**src/rtl/ta_pkg.sv**
```systemverilog
// Shared types and defaults for the ta capture sequencer slice.
package ta_pkg;

    typedef enum logic [2:0] {
        S_IDLE,
        S_MRST,
        S_TRIG,
        S_WAITR,
        S_WIN,
        S_GAP,
        S_DONE
    } ta_state_e;

    localparam int unsigned MRST_DEFAULT = 8;
    localparam int unsigned CNT_DEFAULT  = 16;

endpackage

```
**src/rtl/ta_dncnt.sv**
```systemverilog
// Loadable down-counter with a zero flag; load takes priority over decrement.
module ta_dncnt #(
    parameter int unsigned CNT0_0 = 16
) (
    input  logic              clk250,
    input  logic              rst,
    input  logic              load,
    input  logic [CNT0_0-1:0] load_val,
    input  logic              dec,
    output logic              zero
);

    logic [CNT0_0-1:0] count;

    always_ff @(posedge clk250) begin
        if (rst) begin
            count <= '0;
        end else if (load) begin
            count <= load_val;
        end else if (dec && count != '0) begin
            count <= count - CNT0_0'(1);
        end
    end

    assign zero = (count == '0);

endmodule

```
**src/rtl/ta_cap_seq.sv**
```systemverilog
// Capture sequencer: memory reset, then per shot trigger / wait-ready / merge window / gap.
module ta_cap_seq
    import ta_pkg::*;
#(
    parameter int unsigned CNT0_0  = CNT_DEFAULT,
    parameter int unsigned MRST0_0 = MRST_DEFAULT
) (
    input  logic              clk250,
    input  logic              rst,
    input  logic              seq_start,
    input  logic              seq_abort,
    input  logic [CNT0_0-1:0] shot_num,
    input  logic [CNT0_0-1:0] win_len,
    input  logic [CNT0_0-1:0] gap_len,
    input  logic [CNT0_0-1:0] rdy_tmo,
    input  logic              lddr_rdy,
    output logic              mem_reset,
    output logic              ldd_trig,
    output logic              merge_en,
    output logic              seq_busy,
    output logic              seq_done,
    output logic              seq_err,
    output logic [CNT0_0-1:0] shot_cnt
);

    ta_state_e         state, state_nxt;
    logic [CNT0_0-1:0] shot_num_q, win_len_q, gap_len_q, rdy_tmo_q;
    logic              cnt_load, cnt_dec, cnt_zero;
    logic [CNT0_0-1:0] cnt_val;
    logic              start_acc, tmo_hit, win_end;
    logic              last_shot;

    ta_dncnt #(.CNT0_0(CNT0_0)) u_cnt (
        .clk250   (clk250),
        .rst      (rst),
        .load     (cnt_load),
        .load_val (cnt_val),
        .dec      (cnt_dec),
        .zero     (cnt_zero)
    );

    assign last_shot = ((shot_cnt + CNT0_0'(1)) == shot_num_q);

    // Counter is loaded with (length - 1) on entry so a phase lasts exactly length cycles.
    always_comb begin
        state_nxt = state;
        cnt_load  = 1'b0;
        cnt_val   = '0;
        cnt_dec   = 1'b0;
        start_acc = 1'b0;
        tmo_hit   = 1'b0;
        win_end   = 1'b0;
        if (state != S_IDLE && seq_abort) begin
            state_nxt = S_IDLE;
        end else begin
            unique case (state)
                S_IDLE: begin
                    if (seq_start && !seq_abort) begin
                        start_acc = 1'b1;
                        cnt_load  = 1'b1;
                        cnt_val   = CNT0_0'(MRST0_0 - 1);
                        state_nxt = (shot_num == '0) ? S_DONE : S_MRST;
                    end
                end
                S_MRST: begin
                    if (cnt_zero) state_nxt = S_TRIG;
                    else          cnt_dec   = 1'b1;
                end
                S_TRIG: begin
                    state_nxt = S_WAITR;
                    cnt_load  = 1'b1;
                    cnt_val   = rdy_tmo_q - CNT0_0'(1);
                end
                S_WAITR: begin
                    if (lddr_rdy) begin
                        state_nxt = S_WIN;
                        cnt_load  = 1'b1;
                        cnt_val   = (win_len_q == '0) ? '0 : win_len_q - CNT0_0'(1);
                    end else if (rdy_tmo_q != '0 && cnt_zero) begin
                        state_nxt = S_DONE;
                        tmo_hit   = 1'b1;
                    end else begin
                        cnt_dec = 1'b1;
                    end
                end
                S_WIN: begin
                    if (cnt_zero) begin
                        win_end = 1'b1;
                        if (last_shot) begin
                            state_nxt = S_DONE;
                        end else if (gap_len_q == '0) begin
                            state_nxt = S_TRIG;
                        end else begin
                            state_nxt = S_GAP;
                            cnt_load  = 1'b1;
                            cnt_val   = gap_len_q - CNT0_0'(1);
                        end
                    end else begin
                        cnt_dec = 1'b1;
                    end
                end
                S_GAP: begin
                    if (cnt_zero) state_nxt = S_TRIG;
                    else          cnt_dec   = 1'b1;
                end
                S_DONE: state_nxt = S_IDLE;
                default: state_nxt = S_IDLE;
            endcase
        end
    end

    // Outputs are registered from the next state so they line up with the state register.
    always_ff @(posedge clk250) begin
        if (rst) begin
            state      <= S_IDLE;
            shot_num_q <= '0;
            win_len_q  <= '0;
            gap_len_q  <= '0;
            rdy_tmo_q  <= '0;
            shot_cnt   <= '0;
            seq_err    <= 1'b0;
            mem_reset  <= 1'b0;
            ldd_trig   <= 1'b0;
            merge_en   <= 1'b0;
            seq_busy   <= 1'b0;
            seq_done   <= 1'b0;
        end else begin
            state     <= state_nxt;
            mem_reset <= (state_nxt == S_MRST);
            ldd_trig  <= (state_nxt == S_TRIG);
            merge_en  <= (state_nxt == S_WIN);
            seq_busy  <= (state_nxt != S_IDLE);
            seq_done  <= (state_nxt == S_DONE);
            if (start_acc) begin
                shot_num_q <= shot_num;
                win_len_q  <= win_len;
                gap_len_q  <= gap_len;
                rdy_tmo_q  <= rdy_tmo;
                shot_cnt   <= '0;
                seq_err    <= 1'b0;
            end else begin
                if (win_end && shot_cnt != shot_num_q) shot_cnt <= shot_cnt + CNT0_0'(1);
                if (tmo_hit) seq_err <= 1'b1;
            end
        end
    end

endmodule

```
**config.mk**
```make
export PLATFORM = ihp-sg13g2
export DESIGN_NAME = ta_cap_seq
export DESIGN_NICKNAME = d
export VERILOG_FILES = /design/src/rtl/ta_pkg.sv /design/src/rtl/ta_dncnt.sv /design/src/rtl/ta_cap_seq.sv
export SDC_FILE = /design/constraint.sdc
export NUM_CORES = 1
export LEC_CHECK = 0
export ABC_AREA = 0
export BUFFER_PORTS_ARGS = -buffer_cell sg13g2_buf_4
export CELL_PAD_IN_SITES_DETAIL_PLACEMENT = 1
export CELL_PAD_IN_SITES_GLOBAL_PLACEMENT = 1
export CORE_MARGIN = 35
export CORE_UTILIZATION = 47
export CTS_BUF_LIST = sg13g2_buf_8
export CTS_CLUSTER_SIZE = 6
export DETAILED_ROUTE_END_ITERATION = 8
export PLACE_DENSITY_LB_ADDON = 0.1
export RECOVER_POWER = 100
export SLEW_MARGIN = 40
export SYNTH_ARGS = -nofsm -noshare
export SYNTH_HDL_FRONTEND = slang
export SYNTH_SLANG_ARGS = --single-unit
```
**constraint.sdc**
```tcl
create_clock -name clk250 -period 2.5 [get_ports clk250]
set_input_delay 0.375 -clock clk250 [delete_from_list [all_inputs] [get_ports clk250]]
set_output_delay 0.375 -clock clk250 [all_outputs]
set_load 0.01 [all_outputs]
```
## After elaboration in Yosys (flattened, before gate mapping)

Cells that the tools add are included.

- Bitwise operators: 0
- Divide/modulo/power cells: 0
- Add/subtract/negate cells: 5
- Multipliers: 0
- Muxes and demuxes: 41
- Equality and inequality tests: 11
- Magnitude comparators: 0
- Reduce and logical (&&, ||, !) cells: 19
- Shifts and indexed selects: 0

Operator list:

| kind | number |
|---|---|
| $mux W16 | 8 |
| $logic_not A16 Y1 | 4 |
| $pmux W16 S4 | 1 |
| $sub A16 B1 Y16 const B | 4 |
| $reduce_bool A16 Y1 | 2 |
| $mux W3 | 10 |
| $mux W1 | 19 |
| $add A16 B1 Y16 const B | 1 |
| $eq A16 B16 Y1 | 1 |
| $ne A16 B16 Y1 | 1 |
| $pmux W3 S5 | 1 |
| $eq A3 B3 Y1 const B | 4 |
| $eq A3 B2 Y1 const B | 3 |
| $eq A3 B1 Y1 const B | 2 |
| $reduce_bool A3 Y1 | 2 |
| $logic_and A1 B1 Y1 | 5 |
| $pmux W1 S4 | 1 |
| $reduce_or A2 Y1 | 2 |
| $logic_not A3 Y1 | 1 |
| $reduce_or A3 Y1 | 1 |
| $pmux W1 S2 | 1 |
| $reduce_bool A2 Y1 | 1 |
| $logic_not A1 Y1 | 1 |

- Memories: 0
- Latch bits: 0
- Output and inout port bits: 22
- Bits in read-only memories: 0
- Bits in registers: 105
- Memory bits (writable): 0
- Logic and storage cells: 89

## Longest topological paths before layout

Gate-level depths: netlist of the first run.

- Depth in word-level cells: 9
- Mapped depth: 12
- Mapped depth without buffers: 8

## Cells and area by module

A second synthesis of the first run with hierarchy kept.

- Cells, all modules: 831
- Area, all modules: 12257.4 sq um

Modules (own cells, without submodules):

| module | sequential area each (sq um) | instances | cells an instance | area each (sq um) |
|---|---|---|---|---|
| ta_cap_seq | 4360.0 | 1 | 723 | 10524.8 |
| ta_dncnt | 783.8 | 1 | 108 | 1732.7 |

## Worst setup path before layout of the first run

Ideal clock, no wire load.

- Path type: flip-flop to flip-flop
- Start point: register u_cnt.count[0]
- End point: register u_cnt.count[10]
- Data required time: 2.361 ns
- Stages on the path, launching flop included: 12
- Slack: 0.798 ns
- Data arrival time: 1.563 ns
- Buffers on the path: 3
- Library setup time: 0.139 ns
- Cells stage by stage: dfrbpq_1 nor4_2 and3_1 buf_2 and2_1 buf_4 nand2_2 nor3_2 and2_1 buf_2 mux2_1 a221oi_1

- Longest elaborated chain between the ends: 8
- Elaborated cells on any way between the ends: 19
- Classes of those cells: add/sub (1); mux (13); reduce/logical (5)

RTL lines:

| item | line | RTL |
|---|---|---|
| from (decl) | ta_dncnt.sv:13 | `logic [CNT0_0-1:0] count;` |
| from (signal assigned) | ta_dncnt.sv:19 | `count <= load_val;` |
| from (signal assigned) | ta_dncnt.sv:21 | `count <= count - CNT0_0'(1);` |
| $logic_not A16 Y1 | ta_dncnt.sv:25 | `assign zero = (count == '0);` |
| $logic_and A1 B1 Y1 | ta_cap_seq.sv:79 | `end else if (rdy_tmo_q != '0 && cnt_zero) begin` |
| $mux W1 | ta_cap_seq.sv:79 |  |
| $mux W1 | ta_cap_seq.sv:75 | `if (lddr_rdy) begin` |
| $pmux W1 S2 | ta_cap_seq.sv:56 | `unique case (state)` |
| $mux W1 | ta_cap_seq.sv:53 | `if (state != S_IDLE && seq_abort) begin` |
| $logic_and A1 B1 Y1 | ta_dncnt.sv:20 | `end else if (dec && count != '0) begin` |
| $reduce_bool A2 Y1 (no source line) | -- |  |

Parallel ways exist; a longest one is shown, timed or not. The select of a mux whose other input is x is not followed.
A chain may end at the register's enable or synchronous reset.

## Worst setup path after layout of the first run

- Start point: register shot_cnt[3]
- End point: register u_cnt.count[9]

- Longest elaborated chain between the ends: 7
- Elaborated cells on any way between the ends: 12
- Classes of those cells: add/sub (1); eq/ne (1); mux (9); reduce/logical (1)

RTL lines:

| item | line | RTL |
|---|---|---|
| from (decl) | ta_cap_seq.sv:23 | `output logic [CNT0_0-1:0] shot_cnt` |
| from (signal assigned) | ta_cap_seq.sv:142 | `if (win_end && shot_cnt != shot_num_q) shot_cnt <= shot_cnt + CNT0_0'(1);` |
| $add A16 B1 Y16 * | ta_cap_seq.sv:42 | `assign last_shot = ((shot_cnt + CNT0_0'(1)) == shot_num_q);` |
| $eq A16 B16 Y1 * | ta_cap_seq.sv:42 |  |
| $mux W16 / $mux W1 (equally long branches) | ta_cap_seq.sv:89 | `if (last_shot) begin` |
| $mux W16 / $mux W1 (equally long branches) | ta_cap_seq.sv:87 | `if (cnt_zero) begin` |
| $pmux W16 S4 / $pmux W1 S4 (equally long branches) | ta_cap_seq.sv:56 |  |
| $mux W16 / $mux W1 (equally long branches) | ta_cap_seq.sv:53 |  |
| $mux W16 / $reduce_bool A2 Y1 (equally long branches) | -- |  |

Mark *: on every way between the ends. The rest lies on a longest branch, timed or not.

==> metrics.cfg, run 1 <==
[drt]
drc=0
wl_metal2_mm=16.8
wirelength_mm=30.2
vias_per_cell=6.10
ant_nets=0
wl_metal4_um=942
drtIter0Drc=375
post_drt_wl_per_cell_um=28.8
vias=6398
metal3_length_mm=12.4
drt_first_pass_iters=5

[cts]
clk_pin_slew_ps=30
postCtsSetupRepairBufs=0
cts.sinks=105
cts_max_level=4
ctsHoldBuffers=0
cts_tree=built
ctsResizeCount=0
cts-root-buf=buf_8
cts_buffer_depth=2
clock_latency_ps=240
cts_made_buffers=17

[sta]
maxSlewHeadroom_pct=82.8
fin_crit_sh_pct=88.1
setup_tns_ps=0
drv_fanout=1
skew_ps=4.27
hold_violations=0
period_needed_ps=2200
rsz0062_at_grt=false
final-setup-viol-count=0
maxSlewViolCount=0
timing.fmax_mhz=454
tightest_slew_ps=430

[global_route]
grt_max_degree=17
track_usage_pct=7.48
grt_pass1_vias=6664
grt_overflow=0
antenna_found_initial=0
grt_first_pass_wirelength_mm=47.3

[synthesis]
synth_top_area_share_pct=41.9
synth_top_area_cell=dfrbpq_1
synthCells=839
yosys_warnings=1
synth_area_sq_um=12300
ys_ff_latch=105
yosysSeqAreaShare_pct=41.9
syn_avg_cell_area_sq_um=14.6
ys_top_cells_by_area=dfrbpq_1, nand2_1, a21oi_1
ys.flop_type=dfrbpq_1
synth_cell_types=39

[pwr]
p_int_w=0.00330
vdd_drop_max_mv=7.37
p_sw_w=0.00105
pwr-share-clk_pct=21.3
power_frac_seq_pct=57.8
leakage_nw=658
power-per-cell-area_nw_per_um2=303
power_frac_comb_pct=20.9
sw_frac_of_total_pct=24.1

[place]
dpl.cell_count=1025
dp_hpwl_mm=25.3
routabilityCongestion=0.525
io_buffer_count=90

[cells_and_area]
drive_gt1_share_pct=9.53
final_util_pct=56.0
instances_no_fill=1049
num-nets-final=1113
diodes=0
syn2layout_area_growth_pct=16.7

[die]
pin_count=91
core-area_sq_um=25600
die_area_sq_um=53700
placementRows=42
dieHeight_um=232
start_util_pct=48.0
fp.dieW_um=232
nWellTaps=0

[run_status]
status=complete, but fails checks
violations=fanout limit

[setup_path]
cp.arrival_ps=2310
critPathLaunchType=flip-flop
crit_required_ps=2610
path_class=reg2reg
end_kind=flip-flop
crit_path_max_fanout=8

[min_path]
hold_class=reg2reg

[run]
cap_violations=0

==> through the flow <==
stage | hold slack [ps] | setup slack, ps | cell area [sq um] | power, W
after global placement | 284 | 470 | 14100 | 0.00338
after detailed placement | 301 | 376 | 14100 | 0.00344
after CTS | 283 | 353 | 14500 | 0.00437
final | 304 | 298 | 14300 | 0.00435
after global routing | 278 | 170 | 14300 | 0.00454
after floorplan | 267 | 798 | 13000 | 0.00316
==> cell type report <==
cell class | instances | area [sq um]
multi-input cells | 645 | 6310
tie cells | 105 | 762
repair buffers | 146 | 1560
flip-flops and latches | 105 | 5140
inverters | 24 | 131
clock buffers | 17 | 401
fillers | 1828 | 11300
clock inverters | 7 | 38.1
==> synthesized netlist by cell type (all sizes together) (25+ instances only) <==
cell type  number
nor2b          25
nor4           25
xnor2          29
nand2         164
buf            64
xor2           30
a21oi          87
nor3           31
dfrbpq        105
o21ai          34
nor2           51
==> path summary, 6_finish.rpt <==
| path | slack [ps] | from | endpoint | cells past startpoint |
|---|---|---|---|---|
| setup reg to reg | 300 | shot_cnt[3] | u_cnt.count[9] | 10 |
| setup / recovery | 300 | shot_cnt[3] | u_cnt.count[9] | 10 |
| hold reg to reg | 300 | u_cnt.count[15] | u_cnt.count[15] | 2 |
| hold / removal | 300 | u_cnt.count[15] | u_cnt.count[15] | 2 |
==> cells in the final DEF, fill, tap and decap left out, drive strengths merged <==
master and count:
mux2 8, inv 31, dfrbpq 105, xor2 30
and3 6, o21ai 34, or4 4, buf 163
a21oi 87, nand4 14, nor2b 25, or2 13
a21o 6, a221oi 23, xnor2 29, nand2 164
and2 13, nand2b 23, or3 5, nor2 51
nand3 24, nor3 31, nand3b 5, tiehi 105
nor4 25, a22oi 20, and4 5
==> power groups by stage <==
| stage | Combinational [W] | Sequential, W | Clock (W) |
|---|---|---|---|
| floorplan | 0.000658 | 0.00251 | 0 |
| global placement | 0.000851 | 0.00253 | 0 |
| detailed placement | 0.000901 | 0.00254 | 0 |
| CTS | 0.000906 | 0.00251 | 0.000952 |
| global route | 0.00101 | 0.00253 | 0.00101 |
| finish | 0.000911 | 0.00251 | 0.000924 |
==> flip-flops by register name, indices dropped and copies added (netlist names) <==
| register | cells |
|---|---|
| state | 3 |
| merge_en | 1 |
| u_cnt.count | 16 |
| ldd_trig | 1 |
| rdy_tmo_q | 16 |
| win_len_q | 16 |
| shot_cnt | 16 |
| gap_len_q | 16 |
| seq_err | 1 |
| shot_num_q | 16 |
| mem_reset | 1 |
| seq_done | 1 |
| seq_busy | 1 |
==> routing by layer <==
| metal | vias to the layer above | track usage (%) | share of wire, % |
|---|---|---|---|
| Metal5 | - | 0 | 0.0099 |
| Metal2 | 2980 | 19.4 | 56 |
| Metal3 | 145 | 11.2 | 41 |
| Metal4 | 2 | 0.292 | 3.1 |
| Metal1 | 3271 | - | - |
==> kinds of logic (layout without fill, tap and decap cells) <==
logic type | Yosys count | in the layout | share of synthesized area (%)
flops | 105 | 105 | 41.9
simple gates | 408 | 408 | 29.2
xor+xnor | 59 | 59 | 6.97
compound gates | 170 | 170 | 14.1
buf+inv | 88 | 194 | 6.59
mux | 8 | 8 | 1.21
other cells | 1 | 105 | 0.0591
==> worst max-delay path: stages, from the launching register on <==
cell and delay (ps):
dfrbpq_1 280, nand4_1 320, nor4_1 210, or3_2 140, nand4_1 140, nand3b_1 180
buf_1 190, a21oi_2 230, buf_1 200, a21o_1 110, a221oi_1 70
No activity file was read; power rests on OpenSTA's default activity.
==> run 2, diff against run 1 <==
Settings changed: MAX_ROUTING_LAYER from default to Metal4.
==> metrics.cfg, run 2 (synthesized netlist as in run 1, its figures left out) <==
[min_path]
hold_class=in2reg

[setup_path]
crit_family=simple AND/OR/NAND/NOR gates
crit_required_ps=2610  ; about the same
max_stage_delay_ps=320  ; about the same
worst-path-buf-inv=2  ; unchanged
end_kind=flip-flop
crit_path_max_fanout=8  ; unchanged
cp.arrival_ps=2340  ; +30 ps
path_class=reg2reg
critPathLaunchType=flip-flop
slowest_stage=nand4_1
path_cells=nand4_1 -> nor4_1 -> or3_2 -> nand4_1 -> nand3b_1 -> buf_1 -> a21oi_2 -> buf_1 -> a21o_1 -> a221oi_1

[drt]
wirelength_mm=30.2  ; +0.16%
wl_metal4_um=984  ; +4.5%
drtIter0Drc=348  ; -7.2%
drc=0  ; unchanged
drt_first_pass_iters=4  ; -1
wl_metal2_mm=16.9  ; +0.21%
vias_per_cell=6.10  ; about the same
vias=6396  ; -0.031%
ant_nets=0  ; unchanged
post_drt_wl_per_cell_um=28.8  ; +0.16%
routed.top_layer=Metal4
metal3_length_mm=12.4  ; -0.22%

[place]
place_area_sq_um=14100  ; unchanged
dp_hpwl_mm=25.3  ; unchanged
io_buffer_count=90  ; unchanged
routabilityCongestion=0.652  ; +24%

[cts]
clk_pin_slew_ps=30  ; about the same
postCtsSetupRepairBufs=0  ; unchanged
ctsHoldBuffers=0  ; unchanged
cts_tree=built
cts_buffer_depth=2  ; unchanged
cts_max_level=4  ; unchanged
cts.sinks=105  ; unchanged
clock_latency_ps=240  ; about the same
cts-root-buf=buf_8
cts_made_buffers=17  ; unchanged
ctsResizeCount=0  ; unchanged

[cells_and_area]
drive_gt1_share_pct=9.44  ; -0.095 points
final_util_pct=56.0  ; about the same
num-nets-final=1113  ; unchanged
mostFrequentLayoutCells=nand2_1, dfrbpq_1, tiehi
diodes=0  ; unchanged
postLayoutCellArea_sq_um=14300  ; about the same
final_common_cell=nand2_1
syn2layout_area_growth_pct=16.6  ; about the same

[sta]
setup_tns_ps=0  ; unchanged
timing.fmax_mhz=448  ; -1.3%
skew_ps=11.6  ; +7.34 ps
maxSlewViolCount=0  ; unchanged
period_needed_ps=2230  ; +29.9 ps
maxSlewHeadroom_pct=82.8  ; about the same
rsz0062_at_grt=false
hold_violations=0  ; unchanged
tightest_slew_ps=430  ; -0.0572 ps
fin_crit_sh_pct=89.3  ; +1.2 points
final-setup-viol-count=0  ; unchanged
drv_fanout=1  ; unchanged

[global_route]
grt_overflow=0  ; unchanged
grt_first_pass_wirelength_mm=47.4  ; +0.27%
grt_max_degree=17  ; unchanged
grt_pass1_vias=6711  ; +0.71%
antenna_found_initial=0  ; unchanged
track_usage_pct=10.3  ; +2.9 points

[die]
die_area_sq_um=53700  ; unchanged
placementRows=42  ; unchanged
core-area_sq_um=25600  ; unchanged
dieHeight_um=232  ; unchanged
fp.dieW_um=232  ; unchanged
pin_count=91  ; unchanged
start_util_pct=48.0  ; unchanged
nWellTaps=0  ; unchanged

[pwr]
leakage_nw=659  ; about the same
vdd_drop_max_mv=7.26  ; -1.4%
power-per-cell-area_nw_per_um2=303  ; about the same
fin_total_pwr_w=0.00435  ; about the same

[run_status]
status=complete, but fails checks
violations=fanout limit

[run]
cap_violations=0  ; unchanged

## run 2: final timing paths
check                           slack, ps               to       startpoint  cells past startpoint
worst max-delay path                  270   u_cnt.count[9]      shot_cnt[3]                     10
worst min register to register        310  u_cnt.count[15]  u_cnt.count[15]                      2
worst max register to register        270   u_cnt.count[9]      shot_cnt[3]                     10
worst min-delay path                  300    win_len_q[15]      win_len[15]                      3
## run 2: per-layer routing
| layer | global-route usage (%) | vias to the layer above |
|---|---|---|
| Metal5 | - | - |
| Metal4 | 0.292 | 0 |
| Metal3 | 11.2 | 145 |
| Metal2 | 19.3 | 2978 |
| Metal1 | - | 3273 |
## run 2: layout make-up
cell class | count | area (sq um)
fillers | 1828 | 11300
multi-input cells | 645 | 6300
flip-flops and latches | 105 | 5140
repair buffers | 146 | 1560
tie cells | 105 | 762
clock buffers | 17 | 401
inverters | 24 | 131
clock inverters | 7 | 38.1
## run 2: worst register-to-register path, stage delays in order (launching register included)
cell and delay (ps):
dfrbpq_1 270, nand4_1 320, nor4_1 210, or3_2 150
nand4_1 150, nand3b_1 200, buf_1 190, a21oi_2 230
buf_1 210, a21o_1 110, a221oi_1 70
## run 2: report_power, final
group | switching, W | total [W] | internal (W)
registers | 0.0000826 | 0.00251 | 0.00243
logic | 0.000545 | 0.000907 | 0.000362
clock network | 0.000422 | 0.000927 | 0.000505
## run 2: through the flow
stage | hold WS [ps] | std cells | worst slack [ps]
6_report | 302 | 1049 | 268
5_1_grt | 262 | 1049 | 138
4_1_cts | 283 | 1049 | 353
3_5_place_dp | 301 | 1025 | 376
3_3_place_gp | 284 | 1025 | 470
2_1_floorplan | 267 | 943 | 798
==> run 3, diff against run 2 <==
--- a/config.mk
+++ b/config.mk
@@ -8,3 +8,2 @@
 export ABC_AREA = 0
-export BUFFER_PORTS_ARGS = -buffer_cell sg13g2_buf_4
 export CELL_PAD_IN_SITES_DETAIL_PLACEMENT = 1
@@ -12,3 +11,3 @@
 export CORE_MARGIN = 35
-export CORE_UTILIZATION = 47
+export CORE_UTILIZATION = 51
 export CTS_BUF_LIST = sg13g2_buf_8
@@ -16,2 +15,3 @@
 export DETAILED_ROUTE_END_ITERATION = 8
+export DONT_BUFFER_PORTS = 1
 export MAX_ROUTING_LAYER = Metal4
--- a/constraint.sdc
+++ b/constraint.sdc
@@ -3,2 +3,2 @@
 set_output_delay 0.375 -clock clk250 [all_outputs]
-set_load 0.01 [all_outputs]
+set_load 0.05 [all_outputs]
==> metrics.cfg, run 3 (synthesized netlist as in run 1, its figures left out) <==
[setup_path]
regToRegSetupSlack_ps=190  ; -80 ps
crit_required_ps=2600  ; about the same
r2r-end=u_cnt.count[8]
slowest_stage=buf_1
timing.rr.start=shot_cnt[1]
cp_common_cell=buf_1
max_stage_delay_ps=340  ; +20 ps
path_class=reg2reg
critPathLaunchType=flip-flop
path_cells=buf_1 -> and4_1 -> a22oi_1 -> or3_2 -> nand4_1 -> nand3b_1 -> buf_1 -> buf_1 -> a21oi_2 -> buf_1 -> a221oi_1
cp.arrival_ps=2400  ; +60 ps
end_kind=flip-flop
crit_path_max_fanout=8  ; unchanged
ff2ff_path_depth=11  ; +1

[cells_and_area]
drive_gt1_share_pct=3.23  ; -6.2 points
final_util_pct=56.2  ; +0.25 points
syn2layout_area_growth_pct=7.26
postLayoutCellArea_sq_um=13200  ; -8.0%
n_fill_cell=1658  ; -9.3%
final_common_cell=nand2_1
num-nets-final=1023  ; -8.1%
multi_input_area_sq_um=6300  ; about the same
regArea_sq_um=5140  ; unchanged
diodes=0  ; unchanged
mostFrequentLayoutCells=nand2_1, dfrbpq_1, tiehi

[cts]
cts_made_buffers=17  ; unchanged
cts_tree=built
cts_max_level=4  ; unchanged
cts.sinks=105  ; unchanged
ctsHoldBuffers=0  ; unchanged
cts_buffer_depth=2  ; unchanged
clk_pin_slew_ps=40  ; about the same
postCtsSetupRepairBufs=0  ; unchanged
cts-root-buf=buf_8
ctsResizeCount=0  ; unchanged
clock_latency_ps=240  ; about the same

[die]
placementRows=40  ; -4.8%
dieHeight_um=225  ; -2.8%
pin_count=91  ; unchanged
nWellTaps=0  ; unchanged
core-area_sq_um=23400  ; -8.4%
die_area_sq_um=50700  ; -5.5%
start_util_pct=52.4  ; +4.4 points
fp.dieW_um=225  ; -2.8%

[pwr]
power_frac_comb_pct=19.0  ; -1.9 points
sw_frac_of_total_pct=23.9  ; -0.19 points
leakage_nw=595  ; -9.6%
p_int_w=0.00324  ; -1.7%
p_sw_w=0.00102  ; -2.7%
power-per-cell-area_nw_per_um2=324  ; +6.7%
power_frac_seq_pct=59.2  ; +1.4 points
vdd_drop_max_mv=4.94  ; -32%
pwr-share-clk_pct=21.8  ; +0.5 points

[global_route]
grt_overflow=0  ; unchanged
grt_pass1_vias=6264  ; -6.7%
grt_first_pass_wirelength_mm=44.0  ; -7.2%
grt_max_degree=82  ; +65
track_usage_pct=10.1  ; -0.19 points
antenna_found_initial=0  ; unchanged

[sta]
fin_crit_sh_pct=92.3  ; +3.0 points
timing.fmax_mhz=433  ; -3.3%
maxSlewViolCount=0  ; unchanged
skew_ps=7.06  ; -4.55 ps
tightest_slew_ps=703  ; +273 ps
fin_ws_ps=193  ; -75.3 ps
final-setup-viol-count=0  ; unchanged
period_needed_ps=2310  ; +75.3 ps
setup_tns_ps=0  ; unchanged
drv_fanout=1  ; unchanged
hold_violations=0  ; unchanged
maxSlewHeadroom_pct=72.0  ; -11 points
rsz0062_at_grt=false

[place]
place_area_sq_um=12800  ; -9.3%
dp_hpwl_mm=23.2  ; -8.2%
io_buffer_count=0  ; -100%
dp_slack_ps=295  ; -80.8 ps
routabilityCongestion=0.656  ; +0.68%

[drt]
vias=5994  ; -6.3%
post_drt_wl_per_cell_um=29.8  ; +3.3%
drc=0  ; unchanged
drt_first_pass_iters=5  ; +1
vias_per_cell=6.25  ; +2.5%
drtIter0Drc=367  ; +5.5%
wirelength_mm=28.5  ; -5.6%
ant_nets=0  ; unchanged

[min_path]
whs_endpoint=gap_len_q[15]
hold_class=in2reg
hold_start=rst
whs_path_depth=1  ; -2

[run_status]
violations=fanout limit
status=complete, but fails checks

[run]
cap_violations=0  ; unchanged

## run 3: area by class of cell
type,instances,share of cell area (%)
Timing Repair Buffer,56,3.10
Tie cell,105,5.78
Clock buffer,17,3.04
Multi-Input combinational cell,645,47.8
Clock inverter,7,0.289
Sequential cell,105,39.0
Inverter,24,0.991
## run 3: how the worst max path moves through the flow
stage	startpoint	endpoint	slack [ps]	depth (start not counted)
after floorplan	shot_cnt[6]	u_cnt.count[11]	670	11
after global placement	shot_cnt[1]	u_cnt.count[10]	370	11
after detailed placement	shot_cnt[1]	u_cnt.count[10]	290	11
after CTS	shot_cnt[1]	u_cnt.count[10]	230	11
after global routing	rdy_tmo_q[0]	seq_busy	100	8
final	shot_cnt[1]	u_cnt.count[8]	190	11
## run 3: through the flow
stage / hold WS [ps] / instances / power, W
6_report: 199 / 959 / 0.00427
3_5_place_dp: 291 / 935 / 0.00334
4_1_cts: 222 / 959 / 0.00428
2_1_floorplan: 267 / 943 / 0.00317
3_3_place_gp: 286 / 935 / 0.00330
5_1_grt: 215 / 959 / 0.00444
## run 3: metal layers
layer / global-route usage (%) / vias up / wire length, um
Metal5: - / - / 0
Metal1: - / 3092 / -
Metal4: 0.192 / 0 / 752
Metal3: 11.5 / 111 / 12500
Metal2: 18.3 / 2791 / 15300
## run 3: power groups by stage
stage	Sequential [W]	Combinational (W)	Clock, W
after global placement	0.00254	0.000760	0
final	0.00253	0.000808	0.000930
after floorplan	0.00252	0.000658	0
after CTS	0.00253	0.000799	0.000953
after detailed placement	0.00255	0.000793	0
after global routing	0.00254	0.000896	0.00101
## run 3: worst max-delay path: cells and delay by family, from the launching register on
family | cells | cell delay (ps)
AO/OA/AOI/OAI | 3 | 440
AND/OR/NAND/NOR | 4 | 640
flip-flops | 1 | 210
buffers and inverters | 4 | 850
